[config.mk]
export PLATFORM = asap7
export DESIGN_NAME = velo_display
export DESIGN_NICKNAME = d
export VERILOG_FILES = /design/src/rtl/velo_display.sv
export SDC_FILE = /design/constraint.sdc
export NUM_CORES = 1
export LEC_CHECK = 0
export BUFFER_PORTS_ARGS = -buffer_cell BUFx2_ASAP7_75t_R
export CAP_MARGIN = 20
export CORE_MARGIN = 3
export CORE_UTILIZATION = 61
export CORNER = BC
export CTS_BUF_LIST = BUFx16f_ASAP7_75t_R
export DETAILED_ROUTE_END_ITERATION = 7
export PLACE_DENSITY = 0.82
export SLEW_MARGIN = 40
export SYNTH_ARGS = -nofsm -noshare
export SYNTH_HDL_FRONTEND = slang
export SYNTH_SLANG_ARGS = --single-unit
[constraint.sdc]
# times in ps, capacitances in fF
create_clock -name clk -period 250 [get_ports clk]
set_input_delay 25 -clock clk [delete_from_list [all_inputs] [get_ports clk]]
set_output_delay 25 -clock clk [all_outputs]
set_load 1 [all_outputs]
[src/rtl/velo_display.sv]
`default_nettype none
// velo_display: converts the 8-bit velocity to three BCD digits (sequential double-dabble)
// and scans them onto a multiplexed 3-digit 7-segment display. Define VELO_DISP_BLANK_EN for leading-zero blanking.
module velo_display #(
   parameter int SEG_ACTIVE_LOW = 1
) (
   input  logic       clk,
   input  logic       reset_n,
   input  logic       clk_scan,
   input  logic [7:0] velo,
   output logic [7:0] seg,
   output logic [2:0] dig_sel,
   output logic       conv_busy
);
   localparam logic [1:0] S_IDLE  = 2'd0;
   localparam logic [1:0] S_SHIFT = 2'd1;
   localparam logic [1:0] S_LATCH = 2'd2;
   localparam logic       C_INV   = (SEG_ACTIVE_LOW != 0);

   logic [1:0]  r_state;
   logic [7:0]  r_last_val;
   logic [7:0]  r_bin_sr;
   logic [11:0] r_bcd_sr;
   logic [2:0]  r_cnt;
   logic [3:0]  r_hun, r_ten, r_one;
   logic [1:0]  r_scan_idx;
   logic [7:0]  r_seg;
   logic [2:0]  r_dig_sel;

   logic [11:0] w_bcd_adj;
   logic        w_latch;
   logic [3:0]  w_hun, w_ten, w_one;
   logic [3:0]  w_digit;
   logic [2:0]  w_dig_onehot;
   logic        w_blank;
   logic [6:0]  w_gfedcba;

   // add-3 correction on every nibble before the shift
   always_comb begin
      w_bcd_adj = r_bcd_sr;
      for (int i = 0; i < 3; i++) begin
         if (r_bcd_sr[4*i +: 4] >= 4'd5)
            w_bcd_adj[4*i +: 4] = r_bcd_sr[4*i +: 4] + 4'd3;
      end
   end

   always_ff @(posedge clk) begin
      if (!reset_n) begin
         r_state    <= S_IDLE;
         r_last_val <= 8'd0;
         r_bin_sr   <= 8'd0;
         r_bcd_sr   <= 12'd0;
         r_cnt      <= 3'd0;
         r_hun      <= 4'd0;
         r_ten      <= 4'd0;
         r_one      <= 4'd0;
      end else begin
         case (r_state)
            S_IDLE: begin
               if (velo != r_last_val) begin
                  r_bin_sr   <= velo;
                  r_last_val <= velo;
                  r_bcd_sr   <= 12'd0;
                  r_cnt      <= 3'd0;
                  r_state    <= S_SHIFT;
               end
            end
            S_SHIFT: begin
               r_bcd_sr <= {w_bcd_adj[10:0], r_bin_sr[7]};
               r_bin_sr <= {r_bin_sr[6:0], 1'b0};
               r_cnt    <= r_cnt + 3'd1;
               if (r_cnt == 3'd7)
                  r_state <= S_LATCH;
            end
            S_LATCH: begin
               r_hun   <= r_bcd_sr[11:8];
               r_ten   <= r_bcd_sr[7:4];
               r_one   <= r_bcd_sr[3:0];
               r_state <= S_IDLE;
            end
            default: r_state <= S_IDLE;
         endcase
      end
   end

   assign conv_busy = (r_state != S_IDLE);

   // a strobe coinciding with LATCH must show the digits being latched
   assign w_latch = (r_state == S_LATCH);
   assign w_hun   = w_latch ? r_bcd_sr[11:8] : r_hun;
   assign w_ten   = w_latch ? r_bcd_sr[7:4]  : r_ten;
   assign w_one   = w_latch ? r_bcd_sr[3:0]  : r_one;

   always_comb begin
      w_digit      = w_one;
      w_dig_onehot = 3'b001;
      w_blank      = 1'b0;
      case (r_scan_idx)
         2'd1: begin
            w_digit      = w_ten;
            w_dig_onehot = 3'b010;
         end
         2'd2: begin
            w_digit      = w_hun;
            w_dig_onehot = 3'b100;
         end
         default: ;
      endcase
`ifdef VELO_DISP_BLANK_EN
      w_blank = ((r_scan_idx == 2'd2) && (w_hun == 4'd0)) ||
                ((r_scan_idx == 2'd1) && (w_hun == 4'd0) && (w_ten == 4'd0));
`endif
   end

   always_comb begin
      case (w_digit)
         4'd0:    w_gfedcba = 7'b0111111;
         4'd1:    w_gfedcba = 7'b0000110;
         4'd2:    w_gfedcba = 7'b1011011;
         4'd3:    w_gfedcba = 7'b1001111;
         4'd4:    w_gfedcba = 7'b1100110;
         4'd5:    w_gfedcba = 7'b1101101;
         4'd6:    w_gfedcba = 7'b1111101;
         4'd7:    w_gfedcba = 7'b0000111;
         4'd8:    w_gfedcba = 7'b1111111;
         4'd9:    w_gfedcba = 7'b1101111;
         default: w_gfedcba = 7'b0000000;
      endcase
      if (w_blank)
         w_gfedcba = 7'b0000000;
   end

   always_ff @(posedge clk) begin
      if (!reset_n) begin
         r_scan_idx <= 2'd0;
         r_seg      <= {8{C_INV}};
         r_dig_sel  <= {3{C_INV}};
      end else if (clk_scan) begin
         r_seg      <= {1'b0, w_gfedcba} ^ {8{C_INV}};
         r_dig_sel  <= w_dig_onehot ^ {3{C_INV}};
         r_scan_idx <= (r_scan_idx >= 2'd2) ? 2'd0 : r_scan_idx + 2'd1;
      end else if (r_scan_idx == 2'd3) begin
         r_scan_idx <= 2'd0;
      end
   end

   assign seg     = r_seg;
   assign dig_sel = r_dig_sel;

endmodule
`default_nettype wire

==> results of run 1 <==
## stage by stage
step | instance area [µm²] | power (mW) | instances | utilization (%) | hold slack, ps
final | 52.1 | 0.979 | 441 | 71.2 | 12.3
after global routing | 52.1 | 1.00 | 441 | 71.2 | 9.91
after CTS | 52.1 | 0.985 | 441 | 71.2 | 10.2
after detailed placement | 48.9 | 0.489 | 427 | 66.8 | 44.9
after global placement | 48.9 | 0.488 | 427 | 66.8 | 44.4
after floorplan | 47.2 | 0.476 | 365 | - | 36.1
## layout make-up
class                           count  share of cell area (%)
Clock buffer                        9                    5.54
Clock inverter                      5                   0.587
Inverter                           24                    2.13
Multi-Input combinational cell    250                    51.1
Sequential cell                    57                    31.9
Tap cell                           62                    3.47
Tie cell                            1                  0.0839
Timing Repair Buffer               33                    5.17
## metal layers
| metal | global-route usage, % | part of all wire [%] |
|---|---|---|
| M2 | 10.2 | 39 |
| M3 | 9.30 | 49 |
| M4 | 1.96 | 8.8 |
| M5 | 1.88 | 3.2 |
| M6 | 0 | 0 |
| M7 | 0 | 0 |
## flip-flops by register name, summed over array words and instances, names as in the netlist
| name | count |
|---|---|
| r_bcd_sr | 12 |
| r_bin_sr | 8 |
| r_last_val | 8 |
| seg | 7 |
| r_hun | 4 |
| r_one | 4 |
| r_ten | 4 |
| dig_sel | 3 |
| r_cnt | 3 |
| r_scan_idx | 2 |
| r_state | 2 |
## synthesized netlist by cell type, types with 3 or more instances
cell type and number:
OA33x2_ASAP7_75t_R 5, XOR2x2_ASAP7_75t_R 9, NOR3x1_ASAP7_75t_R 8, AO21x1_ASAP7_75t_R 21, DFFHQNx1_ASAP7_75t_R 57, OAI21x1_ASAP7_75t_R 6
INVx1_ASAP7_75t_R 22, OA21x2_ASAP7_75t_R 28, NOR2x1_ASAP7_75t_R 13, NAND2x1_ASAP7_75t_R 35, AND2x2_ASAP7_75t_R 18, NAND3x1_ASAP7_75t_R 4
BUFx6f_ASAP7_75t_R 3, OA211x2_ASAP7_75t_R 24, OR3x1_ASAP7_75t_R 16, XNOR2x2_ASAP7_75t_R 4, AND3x1_ASAP7_75t_R 24, OAI22x1_ASAP7_75t_R 7
BUFx3_ASAP7_75t_R 4, AOI21x1_ASAP7_75t_R 10, BUFx2_ASAP7_75t_R 24, AND4x1_ASAP7_75t_R 6
## cell families after synthesis
logic type / after synthesis / synth area share [%]
other cells: 1 / 0.0926
flops: 57 / 35.2
buf+inv: 57 / 8.21
simple gates: 126 / 25.5
xor+xnor: 13 / 4.42
compound gates: 111 / 26.6
## power by group through the flow
stage	clock (mW)	sequential (mW)	combinational, mW
floorplan	0	0.381	0.0943
global placement	0	0.384	0.104
detailed placement	0	0.384	0.105
CTS	0.503	0.378	0.105
global route	0.515	0.378	0.109
finish	0.497	0.377	0.105
## how the worst max path moves through the flow
| stage | end | cells past startpoint |
|---|---|---|
| after floorplan | seg[3] | 7 |
| after global placement | r_cnt[1] | 7 |
| after detailed placement | r_cnt[1] | 7 |
| after CTS | r_bcd_sr[7] | 7 |
| after global routing | r_bcd_sr[7] | 7 |
| final | r_bcd_sr[3] | 7 |
==> results by group, run 1 <==
Power
  • Clock Power Share: 50.8%
  • Switching power total: 231 µW
  • Leak: 34.7 nW
  • Part of the power in combinational logic: 10.7%
  • Switching Share: 23.6%
  • Ratio of total power to cell area: 18,800 mW/mm²
  • IR Drop Worst-Case VDD: 0.00614 V
  • Sequential power share: 38.5%
  • Internal Pwr Total: 748 µW

Synthesis
  • Mean post-synth cell area: 0.129 µm²
  • Seq cells post-synth: 57
  • Count of mapped cells out of synthesis: 365
  • Area contributors post-synth: DFFHQNx1_ASAP7_75t_R (35%), NAND2x1_ASAP7_75t_R (6.5%), OA21x2_ASAP7_75t_R (6.1%), OA211x2_ASAP7_75t_R (5.9%), AND3x1_ASAP7_75t_R (4.4%)
  • Area of the mapped netlist: 47.2 µm²
  • Leading register cell type out of synthesis: DFFHQNx1_ASAP7_75t_R
  • Area share of the leading cell type in the synthesized netlist: 35.2%
  • Syn. warnings: 1
  • Cell variety after synth: 34
  • Number of nets produced by synthesis: 376
  • Fraction of the yosys area taken by sequential cells: 35.2%
  • Cell type with the highest aggregate area in the netlist: DFFHQNx1_ASAP7_75t_R
  • Synth async-reset ratio: 0%

Setup path
  • Slowest-stage cell, CP: DFFHQNx1_ASAP7_75t_R
  • Endpoint of the most critical register-to-register path: r_bcd_sr[3]
  • CP top delay family: simple AND/OR/NAND/NOR gates
  • Critical path startpoint category: flip-flop
  • Cells along the critical path: XOR2x2 -> AND4x1 -> AND3x1 -> NOR2x1 -> BUFx6f -> AO21x1 -> AOI21x1
  • Arrival time of data at the critical path endpoint: 245 ps
  • Worst Path Class, Setup: reg -> reg
  • Critical Path Max Stage Delay: 41 ps
  • Worst Path Max Fanout: 17
  • Buffers & Inverters on Critical Path: 1
  • Register-to-register path setup slack: 29 ps
  • CP required: 273 ps
  • Number of cells traversed by the worst register-to-register path: 7
  • Crit path launch: r_last_val[3]
  • Sort of element at the end of the critical path: flip-flop
  • Critical R2R Launch: r_last_val[3]

Floorplanning
  • Height of the chip: 14.8 µm
  • Die Outline Area: 219 µm²
  • Overall die width: 14.8 µm
  • Initial core utilization: 64.5%
  • Row count: 31
  • Core area: 73.2 µm²
  • IO Count: 23

Clock tree
  • Clock slew at reported path FFs: 8 ps
  • CTS H-tree depth: 3
  • Post-CTS Setup Bufs: 0
  • Clock tree from TritonCTS: built
  • Hold-fix buffers, CTS: 0
  • Number of instances resized during post-cts repair: 0
  • Cell at the root of the clock tree: BUFx16f_ASAP7_75t_R
  • Number of clock sinks seen by CTS: 57
  • Insertion delay to the later sink of the worst-skew pair: 37 ps
  • Maximum buffer depth of the clock tree: 2
  • Total clock buffers created by CTS: 9

GRT
  • Remaining Overflow, GRT: 0
  • Combined global-route utilization of all metal layers: 4.81%
  • Wire length of the first global-routing pass: 1.37 mm
  • Vias in the first global route: 2,966
  • Maximum number of pins on one net before global-route repair: 24

Drt
  • DRC violation total after the first TritonRoute iteration: 136
  • Vias: 3,234
  • Count of TritonRoute iterations in the first routing pass: 4
  • Post-route DRC violation count: 0
  • Average wire per standard cell: 1.90 µm
  • Per-cell via count in the routed design: 7.33
  • Final ANT Viol Nets: 0
  • Routed wire length: 839 µm
  • Detailed-routed wire length on M4: 74 µm
  • Routed length on M3: 408 µm
  • Sum of routed wire segments on M2: 329 µm

Timing
  • Worst Setup Slack, final: 28.6 ps
  • RSZ-0062 raised after global routing: no
  • Final setup skew: 3.14 ps
  • Final Max Tran Viols: 0
  • Total setup violations reported at the end of the flow: 0
  • Portion of the clock cycle consumed by the worst path in the final layout: 88.5%
  • Slew of the pin with the lowest slew margin: 96.7 ps
  • Max Freq: 4.52 GHz
  • Slew Limit Headroom: 69.8%
  • Crit path time final: 221 ps
  • Final hold violations: 0
  • Setup TNS after final layout: 0 ps

Place
  • Routability cong.: 0.555
  • Worst slack, placed: 30.7 ps
  • Port-buffer cells: 21
  • Total half-perimeter wirelength after legalization and detailed placement: 590 µm

Finish
  • Area used by multi-input combinational logic: 26.7 µm²
  • Number of fill cells: 364
  • NumNets Final: 387
  • Signed area change from the synthesized netlist to the final layout: 10.4%
  • Sequential cell area: 16.6 µm²
  • Highest-count cells in the layout ignoring fill and taps: DFFHQNx1_ASAP7_75t_R (57), NAND2x1_ASAP7_75t_R (35), OA21x2_ASAP7_75t_R (28)
  • Share of post-route cells with drive strength above 1: 36.9%
  • Commonest non-fill, non-tap cell in the layout: DFFHQNx1_ASAP7_75t_R
  • Ant. Diodes: 0

Min path
  • Source of the worst hold timing path: velo[7]
  • Worst hold path type: in -> reg
  • Hold-critical path endpoint: r_last_val[7]
  • Hold Path Cell Cnt: 2

Flow run
  • Max_cap viols: 0

Run status
  • Run status: completed
Note: power is estimated with default switching activity, not from simulation.
==> run 2: changes to the inputs <==
--- a/config.mk
+++ b/config.mk
@@ -7,12 +7,13 @@
 export LEC_CHECK = 0
 export BUFFER_PORTS_ARGS = -buffer_cell BUFx2_ASAP7_75t_R
 export CAP_MARGIN = 20
+export CORE_ASPECT_RATIO = 1.4
 export CORE_MARGIN = 3
-export CORE_UTILIZATION = 61
+export CORE_UTILIZATION = 62
 export CORNER = BC
-export CTS_BUF_LIST = BUFx16f_ASAP7_75t_R
+export CTS_BUF_LIST = BUFx4_ASAP7_75t_R BUFx8_ASAP7_75t_R
 export DETAILED_ROUTE_END_ITERATION = 7
-export PLACE_DENSITY = 0.82
+export PLACE_DENSITY = 0.83
 export SLEW_MARGIN = 40
 export SYNTH_ARGS = -nofsm -noshare
 export SYNTH_HDL_FRONTEND = slang
==> run 2 against run 1 <==
Effect of this change: register-to-register slack barely moved; sequential share of layout area rose by 0.65 points; via count is 1.7% higher; clock skew shrank 0.51 ps; total power fell by 23%; sequential power decreased by 1%; die area shrank 0.29%.
==> results by group, run 2 (synthesis results as in run 1) <==
Finish
  • Sequential cell area: 16.6 µm² (unchanged)
  • Area used by multi-input combinational logic: 26.7 µm² (unchanged)
  • NumNets Final: 389 (+0.52%)
  • Largest regs: r_bcd_sr: 12 flops, r_bin_sr: 8 flops, r_last_val: 8 flops
  • Final std cell area, no fill: 51.1 µm² (-2.0%)
  • Count of placed standard cells in the final layout, fillers left out: 456 (+3.4%)
  • Number of fill cells: 395 (+8.5%)
  • Share of post-route cells with drive strength above 1: 37.7% (+0.76 points)
  • Max FFs per register: 12 (unchanged)
  • Signed area change from the synthesized netlist to the final layout: 8.25%
  • Ant. Diodes: 0 (unchanged)
  • Highest-count cells in the layout ignoring fill and taps: DFFHQNx1_ASAP7_75t_R (57), NAND2x1_ASAP7_75t_R (35), OA21x2_ASAP7_75t_R (28)
  • Register containing the most flip-flops in the final layout: r_bcd_sr
  • Commonest non-fill, non-tap cell in the layout: DFFHQNx1_ASAP7_75t_R

Timing
  • Slew Limit Headroom: 69.8% (about the same)
  • Portion of the clock cycle consumed by the worst path in the final layout: 88.9% (+0.37 points)
  • Total setup violations reported at the end of the flow: 0 (unchanged)
  • Max Freq: 4.50 GHz (-0.42%)
  • Setup TNS after final layout: 0 ps (unchanged)
  • RSZ-0062 raised after global routing: no
  • Final setup skew: 2.63 ps (-0.508 ps)
  • Slew of the pin with the lowest slew margin: 96.5 ps (-0.131 ps)
  • Crit path time final: 222 ps (+0.936 ps)
  • Final hold violations: 0 (unchanged)
  • Final Max Tran Viols: 0 (unchanged)
  • Worst Setup Slack, final: 27.7 ps (-0.936 ps)

Floorplanning
  • Die Outline Area: 218 µm² (-0.29%)
  • Initial core utilization: 64.3% (-0.13 points)
  • IO Count: 23 (unchanged)
  • Overall die width: 13.4 µm (-9.6%)
  • Core area: 73.4 µm² (+0.20%)
  • Height of the chip: 16.3 µm (+10%)
  • Row count: 37 (+19%)

Drt
  • Routed length on M3: 432 µm (+5.9%)
  • Per-cell via count in the routed design: 7.21 (-1.7%)
  • Count of TritonRoute iterations in the first routing pass: 4 (unchanged)
  • Detailed-routed wire length on M4: 56 µm (-24%)
  • Final ANT Viol Nets: 0 (unchanged)
  • Routed wire length: 842 µm (+0.36%)
  • Post-route DRC violation count: 0 (unchanged)
  • Vias: 3,288 (+1.7%)
  • Average wire per standard cell: 1.85 µm (-2.9%)
  • Sum of routed wire segments on M2: 310 µm (-5.8%)
  • DRC violation total after the first TritonRoute iteration: 105 (-23%)

Setup path
  • Critical R2R Launch: r_last_val[0]
  • Worst Path Class, Setup: reg -> reg
  • Slowest-stage cell, CP: DFFHQNx1_ASAP7_75t_R
  • Buffers & Inverters on Critical Path: 1 (unchanged)
  • Critical path startpoint category: flip-flop
  • Critical Path Max Stage Delay: 43 ps (+2 ps)
  • Cells along the critical path: XOR2x2 -> AND4x1 -> AND3x1 -> NOR2x1 -> BUFx6f -> AO21x1 -> AOI21x1
  • CP required: 285 ps (+12 ps)
  • CP top delay family: simple AND/OR/NAND/NOR gates
  • Arrival time of data at the critical path endpoint: 258 ps (+13 ps)
  • Sort of element at the end of the critical path: flip-flop
  • Worst Path Max Fanout: 13 (-4)
  • Crit path launch: r_last_val[0]

Flow run
  • Max_cap viols: 0 (unchanged)

Clock tree
  • Cell at the root of the clock tree: BUFx4_ASAP7_75t_R
  • Clock tree from TritonCTS: built
  • Total clock buffers created by CTS: 9 (unchanged)
  • CTS H-tree depth: 3 (unchanged)
  • Number of clock sinks seen by CTS: 57 (unchanged)
  • Clock slew at reported path FFs: 15 ps (+7 ps)
  • Maximum buffer depth of the clock tree: 2 (unchanged)
  • Insertion delay to the later sink of the worst-skew pair: 46 ps (+9 ps)

GRT
  • Maximum number of pins on one net before global-route repair: 37 (+54%)
  • Vias in the first global route: 2,975 (+0.30%)
  • Wire length of the first global-routing pass: 1.36 mm (-0.51%)
  • Combined global-route utilization of all metal layers: 4.73% (-0.082 points)
  • Remaining Overflow, GRT: 0 (unchanged)

Place
  • Port-buffer cells: 21 (unchanged)
  • Routability cong.: 0.595 (+7.2%)
  • Worst slack, placed: 28.0 ps (-2.65 ps)
  • Placed instance count: 437 (+2.3%)
  • Total half-perimeter wirelength after legalization and detailed placement: 611 µm (+3.5%)
  • Placement Cell Area: 49.1 µm² (+0.36%)

Power
  • IR Drop Worst-Case VDD: 0.00383 V (-38%)
  • Total Power Consumption: 758 µW (-23%)
  • Ratio of total power to cell area: 14,800 mW/mm² (-21%)
  • Leak: 32.8 nW (-5.3%)

Min path
  • Worst hold path type: in -> reg
  • Source of the worst hold timing path: velo[7]

Run status
  • Run status: completed
==> run 2: layout make-up <==
type / count / area share, %
inverters: 24 / 2.17
repair buffers: 35 / 5.51
clock buffers: 13 / 3.02
clock inverters: 2 / 0.285
multi-input cells: 250 / 52.2
flip-flops and latches: 57 / 32.5
well taps: 74 / 4.22
tie cells: 1 / 0.0856
==> run 2: worst reg2reg max path, delay by kind of cell (launching register included) <==
family,cells,stage delay [ps]
and+or+nand+nor,3,79
DFF,1,43
buffers and inverters,1,32
AOI/OAI and AO/OA,2,30
xor gates and xnor gates,1,28
==> run 2: power breakdown <==
group          switching, mW  internal [mW]  leakage (nW)
clock network          0.126          0.152          1.32
registers             0.0132          0.360          9.02
logic                 0.0535         0.0521          22.5
==> run 2: what timing repair did <==
item | CTS | global route
hold endpoints to repair | 0 | 4
setup buffers | 0 | 0
gates resized for setup | 0 | 0
hold buffers | 0 | 4
==> run 2: per-stage QoR <==
stage	util (%)	hold WS (ps)
after floorplan	-	36.1
after global placement	67.0	44.2
after detailed placement	67.0	44.8
after CTS	69.3	1.08
after global routing	69.7	0.00182
final	69.7	1.81
==> run 2: final timing paths <==
path	to	slack, ps	depth (start not counted)
setup reg to reg	r_bcd_sr[3]	28	7
setup / recovery	r_bcd_sr[3]	28	7
hold / removal	r_last_val[7]	2	2
hold reg to reg	dig_sel[1]	45	2
==> run 2: layer usage <==
metal  global-route usage (%)  vias up  part of all wire (%)
M4                       1.88       34                   6.7
M7                          0        -                     0
M1                          -     1307                     -
M6                          0        0                     0
M3                       9.61      163                    51
M5                       2.40        0                   5.1
M2                       9.08     1784                    37
